`src/rtl/xor_frame_parity.sv`:
```
// rtl/xor_frame_parity.sv - per-frame one-count and parity of a 2-bit XOR beat stream
// The next frame keeps accumulating while the previous result waits on out_ready.

module xor_frame_parity #(
  parameter int FRAME_LEN = 4,
  parameter int CNT_W     = 2
) (
  input  logic             clock,
  input  logic             reset,
  input  logic [1:0]       in_data,
  input  logic             in_valid,
  output logic             in_ready,
  input  logic             in_flush,
  output logic [CNT_W:0]   out_ones,
  output logic             out_parity,
  output logic             out_valid,
  input  logic             out_ready
);

  localparam logic [CNT_W-1:0] LAST_IDX = CNT_W'(FRAME_LEN - 1);

  logic [CNT_W-1:0] cnt;
  logic [CNT_W:0]   acc;
  logic             last_beat;
  logic             accept;
  logic             beat_xor;
  logic [CNT_W:0]   sum;

  assign last_beat = (cnt == LAST_IDX);
  assign beat_xor  = in_data[0] ^ in_data[1];
  assign sum       = acc + {{CNT_W{1'b0}}, beat_xor};

  // Only the closing beat must stall, and only while the output slot cannot free up this cycle.
  assign in_ready = !reset && !in_flush && !(last_beat && out_valid && !out_ready);
  assign accept   = in_valid && in_ready;

  always_ff @(posedge clock) begin
    if (reset) begin
      cnt        <= '0;
      acc        <= '0;
      out_ones   <= '0;
      out_parity <= 1'b0;
      out_valid  <= 1'b0;
    end else begin
      if (out_valid && out_ready)
        out_valid <= 1'b0;

      if (in_flush) begin
        cnt <= '0;
        acc <= '0;
      end else if (accept) begin
        if (last_beat) begin
          out_ones   <= sum;
          out_parity <= sum[0];
          out_valid  <= 1'b1;
          cnt        <= '0;
          acc        <= '0;
        end else begin
          cnt <= cnt + 1'b1;
          acc <= sum;
        end
      end
    end
  end

endmodule

```
`config.mk`:
```
export PLATFORM = asap7
export DESIGN_NAME = xor_frame_parity
export DESIGN_NICKNAME = d
export VERILOG_FILES = /design/src/rtl/xor_frame_parity.sv
export SDC_FILE = /design/constraint.sdc
export NUM_CORES = 1
export LEC_CHECK = 0
export BUFFER_PORTS_ARGS = -buffer_cell BUFx2_ASAP7_75t_R
export CAP_MARGIN = 20
export CORE_AREA = 2.5 2.5 6.6 6.8
export CORNER = TC
export CTS_CLUSTER_SIZE = 10
export DETAILED_ROUTE_END_ITERATION = 7
export DIE_AREA = 0 0 9.1 9.3
export HOLD_SLACK_MARGIN = 12.0
export PLACE_DENSITY_LB_ADDON = 0.05
export SLEW_MARGIN = 20
export SYNTH_ARGS = -nofsm -noshare
export SYNTH_HDL_FRONTEND = slang
export SYNTH_SLANG_ARGS = --single-unit
```
`constraint.sdc`:
```
# times in ps, capacitances in fF
create_clock -name clock -period 555 [get_ports clock]
set_clock_uncertainty 20 [all_clocks]
set_input_delay 55.5 -clock clock [delete_from_list [all_inputs] [get_ports clock]]
set_output_delay 55.5 -clock clock [all_outputs]
set_load 1 [all_outputs]
```
==> results of run 1 <==
-- power breakdown --
group / internal [W] / switching, W / leakage, nW
Sequential: 0.0000195 / 0.000000267 / 1.97
Clock: 0.00000728 / 0.00000664 / 0.273
Combinational: 0.00000209 / 0.00000211 / 5.42
-- flip-flops by register name (all words and copies together) (netlist names) --
register / count
acc: 3
out_ones: 3
out_valid: 1
cnt: 2
-- synthesized netlist by cell type --
master	instances
DFFHQNx1	9
INVx1	9
AND2x2	4
AO32x1	3
NOR2x1	3
AND3x1	2
AO21x2	2
NOR3x1	2
OA21x2	2
OAI21x1	2
XNOR2x2	2
AND2x4	1
AND4x1	1
BUFx2	1
BUFx6f	1
NAND3x1	1
NOR2x2	1
OR2x2	1
OR3x1	1
OR4x1	1
OR4x2	1
XNOR2x1	1
XOR2x1	1
-- worst max-delay path: cells and delay by family, from the launching register on --
kind                   cells  cell delay, ps
buffers and inverters      1              19
and+or+nand+nor            2              79
DFF                        1              75
-- layer usage --
metal / GRT usage / up-vias / wire length (µm)
M7: 0 / - / 0
M1: - / 197 / -
M6: 0 / 0 / 0
M3: 0.02467 / 21 / 44
M4: 0.01141 / 9 / 15
M5: 0.01577 / 0 / 9
M2: 0.03629 / 224 / 44
-- final cells by class --
class                           count  share of cell area
Timing Repair Buffer               12             0.09967
Multi-Input combinational cell     32              0.4236
Tap cell                           30             0.09967
Inverter                            9             0.04485
Sequential cell                     9              0.2990
Clock buffer                        4             0.03322
-- cell families after synthesis --
group | synth area share
buffers and inverters | 0.08805
AND/OR/NAND/NOR | 0.2956
AO/OA/AOI/OAI | 0.1426
flip-flops | 0.3774
XOR/XNOR | 0.09644
-- metrics by stage --
| stage | area [µm²] | worst slack, ps | hold slack, ps |
|---|---|---|---|
| floorplan | 6.955 | 316.0 | 45.96 |
| global placement | 8.486 | 301.8 | 49.90 |
| detailed placement | 8.486 | 299.8 | 50.90 |
| CTS | 8.777 | 266.8 | 30.60 |
| global route | 8.777 | 260.6 | 29.39 |
| finish | 8.777 | 268.1 | 31.17 |
-- worst paths after layout --
path,startpoint,end,slack (ps),cells after the start
min,out_ready,out_valid,31,3
max reg2reg,cnt[0],out_ones[2],302,4
min reg2reg,acc[2],acc[2],51,2
max,cnt[0],in_ready,268,3
==> summary.md, run 1 <==
| Metric | Value |
|---|---|
| Setup violators final | `0` |
| Syn-to-layout area delta | `26.20%` |
| Vias in the first global route | `425` |
| Remaining DRCs | `0` |
| Clock sinks | `9` |
| Via count | `between 400 and 500` |
| Bufs on Longest Clock Path | `2` |
| Clock-pin slew of the registers on the worst-case setup and hold paths | `approximately 18 ps` |
| CP Max Fanout | `6` |
| Hpwl dp | `99.50 µm` |
| Mean routed wirelength per cell | `1.177 µm` |
| Filler Cells Inserted | `90` |
| Most frequent cells in the layout | `BUFx2 (16), INVx1 (9), DFFHQNx1 (9)` |
| Register area | `roughly 2.6 µm²` |
| RSZ-0062 raised after global routing | `no` |
| Final Cycle Share | `0.5169` |
| Resized cells post-CTS | `0` |
| GPL Wtd Cong | `0.4401` |
| Post-Syn Area | `6.955 µm²` |
| Total track usage | `0.01748` |
| CP Cell Sequence | `OR4x1 -> AND2x2 -> BUFx2` |
| Final non-filler cell total | `96` |
| Max Transition Viols Final | `0` |
| Min Clock Period, post-route | `286.9 ps` |
| Rows | `15` |
| Cell total after placement | `92` |
| Pin count of the biggest net entering global routing | `10` |
| Post-CTS Hold Fix Bufs | `0` |
| Slew Limit Headroom | `0.7924` |
| Router iterations before antenna repair | `3` |
| Final hold vios | `0` |
| Final Util | `0.5351` |
| Syn Inst Count | `52` |
| Number of synthesis warnings | `1` |
| Synth area leaders | `DFFHQNx1 (38%), INVx1 (5.7%), AND2x2 (5.0%), AO32x1 (5.0%), NOR3x1 (4.6%)` |
| Seq/Total Area, Yosys | `0.3774` |
| Setup TNS | `0 ps` |
| Cell variety after synth | `23` |
| WP data arrival | `211 ps` |
| First-pass GRT wire length | `between 150 and 200 µm` |
| CP Launch Type | `register` |
| Most common cell after layout, fill and taps aside | `BUFx2` |
| Max Fclk | `approximately 3500 MHz` |
| Grt total ovfl | `0` |
| Starting Density | `0.4240` |
| CP Capture Type | `output pin` |
| Cts bufs inserted | `3` |
| VDD IR-drop max | `0.0009762 V` |
| Tightest Pin Transition | `66.43 ps` |
| Synth area leader | `DFFHQNx1` |
| Pwr Total | `0.00003788 W` |
| Critical path type | `register to output pin` |
| Remaining antenna violation count | `0` |
| Share of cells above drive strength 1 | `0.4545` |
| Vias per cell | `4.698` |
| DIE AREA | `around 85 µm²` |
| CP max-delay cell | `DFFHQNx1` |
| Root Driver | `BUFx2` |
| Io pins | `13` |
| H-tree Lvls | `1` |
| Leakage | `7.667 nW` |
| Post-synth top area share | `0.3774` |
| Required @ worst endpoint | `between 400 and 500 ps` |
| Layout net count | `74` |
| Seq cells post-synth | `9` |
| Die X | `9.100 µm` |
| CTS tree | `done` |
| Syn Area/Cell | `roughly 0.13 µm²` |
| Pwr Density | `roughly 4300 mW/mm²` |
| Initial drt markers | `18` |
| Total Routed Length | `113 µm` |
| Die Y | `9.300 µm` |
| Skew-Pair Late Insertion Delay | `38 ps` |
| Synthesized Nets | `59` |
| Core ar. | `around 16 µm²` |
| Worst hold path class | `input port to register` |
| Ant. Diodes | `0` |
| Postcts setup bufs | `0` |
| Run status | `completed` |
| Worst path max stage delay | `75 ps` |
| # port buffers | `12` |
| Max-Cap Viols | `0` |
| Multi-input logic area | `3.718 µm²` |
No activity file was read; power rests on OpenSTA's default activity.
==> run 2: changes to the inputs <==
==> constraint.sdc (replaced) <==
# times in ps, capacitances in fF
create_clock -name clock -period 281 [get_ports clock]
set_clock_uncertainty 20 [all_clocks]
set_input_delay 28.1 -clock clock [delete_from_list [all_inputs] [get_ports clock]]
set_output_delay 28.1 -clock clock [all_outputs]
set_load 1 [all_outputs]
==> summary.md, run 2 (synthesis gave the netlist of run 1 again) <==
| Metric | Value |
|---|---|
| Run status | `completed` |
| Largest regs | `acc (3), out_ones (3), cnt (2)` |
| Pwr Density | `8205 mW/mm² (+90%)` |
| Required @ worst endpoint | `233 ps (-247 ps)` |
| Min Clock Period, post-route | `251.6 ps` |
| Setup TNS | `0 ps (unchanged)` |
| Total track usage | `0.02081 (+0.003332)` |
| Vias per cell | `4.709 (+0.23%)` |
| CTS tree | `done` |
| DIE AREA | `84.63 µm² (unchanged)` |
| Root Driver | `BUFx2` |
| Final Cycle Share | `0.8954` |
| Pin count of the biggest net entering global routing | `10 (unchanged)` |
| Remaining DRCs | `0 (unchanged)` |
| Die X | `9.100 µm (unchanged)` |
| Worst hold path class | `input port to register` |
| Cts bufs inserted | `3 (unchanged)` |
| Final non-filler cell total | `103 (+7.3%)` |
| Mean routed wirelength per cell | `1.194 µm (+1.5%)` |
| Vias in the first global route | `491 (+16%)` |
| Pwr Total | `0.00007632 W (+100%)` |
| Max Transition Viols Final | `0 (unchanged)` |
| Die Y | `9.300 µm (unchanged)` |
| Tightest Pin Transition | `65.95 ps (-0.4703 ps)` |
| Slew Limit Headroom | `0.7939 (+0.001469)` |
| Most frequent cells in the layout | `BUFx2 (22), INVx1 (9), DFFHQNx1 (9)` |
| Max-Cap Viols | `0 (unchanged)` |
| Io pins | `13 (unchanged)` |
| Router iterations before antenna repair | `2 (-1)` |
| Hold Slack | `20.25 ps (-10.91 ps)` |
| Clock-pin slew of the registers on the worst-case setup and hold paths | `19 ps (about the same)` |
| WP data arrival | `204 ps (-8 ps)` |
| VDD IR-drop max | `0.001570 V (+61%)` |
| Total Routed Length | `123 µm (+8.8%)` |
| Cell total after placement | `93 (+1.1%)` |
| CP Capture Type | `output pin` |
| Hpwl dp | `104.2 µm (+4.7%)` |
| RSZ-0062 raised after global routing | `no` |
| Bufs on Longest Clock Path | `2 (unchanged)` |
| Filler Cells Inserted | `101 (+12%)` |
| First-pass GRT wire length | `214 µm (+18%)` |
| CP Launch Type | `register` |
| Skew-Pair Late Insertion Delay | `39 ps (about the same)` |
| Layout net count | `81 (+9.5%)` |
| CP Max Fanout | `5 (-1)` |
| Most common cell after layout, fill and taps aside | `BUFx2` |
| Via count | `485 (+7.5%)` |
| # port buffers | `12 (unchanged)` |
| Ant. Diodes | `0 (unchanged)` |
| Core ar. | `16.40 µm² (unchanged)` |
| Rows | `15 (unchanged)` |
| Starting Density | `0.4240 (unchanged)` |
| Leakage | `8.399 nW (+9.5%)` |
| H-tree Lvls | `1 (unchanged)` |
| Critical path type | `register to output pin` |
| Share of cells above drive strength 1 | `0.5068 (+0.05230)` |
| Setup violators final | `0 (unchanged)` |
| Remaining antenna violation count | `0 (unchanged)` |
| GPL Wtd Cong | `0.4587 (+4.2%)` |
| Max Fclk | `3975 MHz` |
| Clock sinks | `9 (unchanged)` |
| Final hold vios | `0 (unchanged)` |
| Initial drt markers | `23 (+5)` |
| Syn-to-layout area delta | `33.75%` |
| Grt total ovfl | `0 (unchanged)` |
[run 2: worst paths after layout]
| kind | start | endpoint | slack (ps) | cells past startpoint |
|---|---|---|---|---|
| setup / recovery | cnt[1] | in_ready | 29 | 3 |
| hold / removal | reset | out_ones[0] | 20 | 4 |
| setup reg to reg | cnt[1] | out_ones[1] | 38 | 4 |
| hold reg to reg | acc[2] | acc[2] | 50 | 2 |
[run 2: critical path: stages, from the launching register on]
cell and delay (ps):
DFFHQNx1 69, OR4x1 51, AND2x2 25, BUFx2 19
[run 2: power breakdown]
part           leakage, nW  switching [W]  internal [W]
clock                0.273      0.0000135     0.0000144
sequential            1.97    0.000000386     0.0000385
combinational         6.15     0.00000461    0.00000498
[run 2: final cells by class]
| class | count | area, µm² | share of cell area |
|---|---|---|---|
| clock buffer | 4 | 0.2916 | 0.03135 |
| inverter | 9 | 0.3937 | 0.04232 |
| multi-input combinational | 32 | 3.718 | 0.3997 |
| sequential | 9 | 2.624 | 0.2821 |
| tap | 30 | 0.8748 | 0.09404 |
| timing repair buffer | 19 | 1.400 | 0.1505 |
[run 2: per-stage QoR]
stage / util / worst slack [ps] / area [µm²]
global placement: 0.5227 / 40.52 / 8.573
finish: 0.5671 / 29.40 / 9.302
detailed placement: 0.5227 / 37.93 / 8.573
floorplan: - / 42.02 / 6.955
CTS: 0.5671 / 28.12 / 9.302
global route: 0.5671 / 21.14 / 9.302
[run 2: repair_timing]
| item | 4_1_cts | 5_1_grt |
|---|---|---|
| gates resized for setup | 0 | 0 |
| endpoints found under the hold margin | 9 | 0 |
| setup endpoints to repair | 0 | 0 |
| hold buffers | 6 | 0 |
| setup buffers | 0 | 0 |
[run 2: layer usage]
metal,track usage,up-vias,routed length (µm)
M7,0,-,0
M6,0,0,0
M5,0.01625,0,9
M4,0.01340,10,14
M3,0.02967,20,51
M2,0.04530,246,48
M1,-,209,-
==> run 3: changes to the inputs <==
--- a/config.mk
+++ b/config.mk
@@ -13,7 +13,7 @@
 export DETAILED_ROUTE_END_ITERATION = 7
 export DIE_AREA = 0 0 9.1 9.3
 export HOLD_SLACK_MARGIN = 12.0
-export PLACE_DENSITY_LB_ADDON = 0.05
+export PLACE_DENSITY = 0.73
 export SLEW_MARGIN = 20
 export SYNTH_ARGS = -nofsm -noshare
 export SYNTH_HDL_FRONTEND = slang
==> summary.md, run 3 (synthesis gave the netlist of run 1 again) <==
| Metric | Value |
|---|---|
| Run status | `completed` |
| Filler Cells Inserted | `95 (-5.9%)` |
| Register area | `2.624 µm² (unchanged)` |
| DIE AREA | `84.63 µm² (unchanged)` |
| Die Y | `9.300 µm (unchanged)` |
| Max Transition Viols Final | `0 (unchanged)` |
| Grt total ovfl | `0 (unchanged)` |
| Final hold vios | `0 (unchanged)` |
| Wire length on M2 | `43 µm (-10%)` |
| Final Util | `0.5582 (-0.008889)` |
| Total track usage | `0.01872 (-0.002090)` |
| Hold_sp | `in_valid` |
| Most frequent cells in the layout | `BUFx2 (20), INVx1 (9), DFFHQNx1 (9)` |
| Io pins | `13 (unchanged)` |
| Hpwl dp | `102.8 µm (-1.3%)` |
| Multi-input logic area | `3.718 µm² (unchanged)` |
| Worst hold path class | `input port to register` |
| Setup TNS | `0 ps (unchanged)` |
| CP Max Fanout | `5 (unchanged)` |
| Cts bufs inserted | `3 (unchanged)` |
| Clock-pin slew of the registers on the worst-case setup and hold paths | `18 ps (about the same)` |
| CP Capture Type | `output pin` |
| Total Routed Length | `119 µm (-3.3%)` |
| Max Fclk | `3989 MHz (+0.36%)` |
| Slew Limit Headroom | `0.7961 (+0.002188)` |
| CP bufs+invs | `1 (unchanged)` |
| M3 routed WL | `54 µm (+5.9%)` |
| Vias in the first global route | `467 (-4.9%)` |
| Setup violators final | `0 (unchanged)` |
| Rows | `15 (unchanged)` |
| RR Startpoint | `cnt[1]` |
| Pwr Density | `8256 mW/mm² (+0.63%)` |
| CP Cell Sequence | `OR4x1 -> AND2x2 -> BUFx2` |
| Required @ worst endpoint | `233 ps (about the same)` |
| M4 wire len | `19 µm (+36%)` |
| Core ar. | `16.40 µm² (unchanged)` |
| Router iterations before antenna repair | `2 (unchanged)` |
| Layout net count | `79 (-2.5%)` |
| # port buffers | `12 (unchanged)` |
| Mean routed wirelength per cell | `1.178 µm (-1.3%)` |
| H-tree Lvls | `1 (unchanged)` |
| Bufs on Longest Clock Path | `2 (unchanged)` |
| Ant. Diodes | `0 (unchanged)` |
| CP max-delay cell | `DFFHQNx1` |
| Vias per cell | `4.644 (-1.4%)` |
| Share of cells above drive strength 1 | `0.4930 (-0.01389)` |
| Final Cycle Share | `0.8921 (-0.003222)` |
| Resized cells post-CTS | `0 (unchanged)` |
| Pin count of the biggest net entering global routing | `10 (unchanged)` |
| Syn-to-layout area delta | `31.65%` |
| VDD IR-drop max | `0.001857 V (+18%)` |
| Starting Density | `0.4240 (unchanged)` |
| Remaining antenna violation count | `0 (unchanged)` |
| Largest regs | `acc (3), out_ones (3), cnt (2)` |
| Crit path launch | `cnt[1]` |
| CP top delay family | `simple AND/OR/NAND/NOR gates` |
| Final worst slack | `30.31 ps (+0.9053 ps)` |
| Clock sinks | `9 (unchanged)` |
| Die X | `9.100 µm (unchanged)` |
| Via count | `469 (-3.3%)` |
| Hold Slack | `12.62 ps (-7.629 ps)` |
| Worst path max stage delay | `69 ps (about the same)` |
| WP data arrival | `203 ps (about the same)` |
| Tightest Pin Transition | `65.25 ps (-0.7002 ps)` |
| Leakage | `8.199 nW (-2.4%)` |
| Min Clock Period, post-route | `250.7 ps (-0.9053 ps)` |
| Dpl ws | `36.79 ps (-1.148 ps)` |
| GPL Wtd Cong | `0.4404 (-4.0%)` |
| RSZ-0062 raised after global routing | `no` |
| Root Driver | `BUFx2` |
| Max-Cap Viols | `0 (unchanged)` |
| Remaining DRCs | `0 (unchanged)` |
| Most common cell after layout, fill and taps aside | `BUFx2` |
| First-pass GRT wire length | `199 µm (-7.0%)` |
| Critical path type | `register to output pin` |
| Initial drt markers | `12 (-48%)` |
| CTS tree | `done` |
| CP Launch Type | `register` |
| Skew-Pair Late Insertion Delay | `38 ps (about the same)` |
[run 3: cell types whose count changed in the layout (fill, tap and decap cells not counted), sizes merged]
cell  before  now
BUF       23   21
[run 3: path summary, 6_finish.rpt]
path / to / slack [ps] / depth (start not counted)
max: in_ready / 30 / 3
min: acc[2] / 13 / 3
max reg2reg: out_ones[1] / 40 / 4
min reg2reg: acc[2] / 51 / 2
[run 3: cell type report]
cell class              count  share of cell area
clock buffers               4             0.03185
multi-input cells          32              0.4061
inverters                   9             0.04299
flip-flops and latches      9              0.2866
repair buffers             17              0.1369
well taps                  30             0.09554
[run 3: stage by stage]
step	power [W]	instances	cell area, µm²
final	0.00007560	101	9.156
after global routing	0.00007793	101	9.156
after CTS	0.00007586	101	9.156
after detailed placement	0.00004892	93	8.573
after global placement	0.00004886	93	8.573
after floorplan	0.00004551	52	6.955
[run 3: report_power, final]
part | internal, W | switching [W] | leakage, nW
registers | 0.0000385 | 0.000000381 | 1.97
clock network | 0.0000144 | 0.0000130 | 0.273
logic | 0.00000479 | 0.00000457 | 5.95
total | 0.0000576 | 0.0000179 | 8.20
[run 3: worst reg2reg max path: cells and delay by family (launching register included)]
family | cells | stage delay, ps
simple gates | 3 | 118
compound gates | 1 | 29
flops | 1 | 70
[run 3: metal layers]
layer	track usage	part of all wire	vias to the layer above
M7	0	0	-
M6	0	0	0
M5	0.006692	0.017	0
M4	0.01787	0.16	8
M3	0.03361	0.45	17
M2	0.03453	0.36	239
M1	-	-	205
[run 3: what timing repair did]
| item | 4_1_cts | 5_1_grt |
|---|---|---|
| hold buffers | 4 | 0 |
| setup buffers | 0 | 0 |
| endpoints found under the hold margin | 5 | 0 |
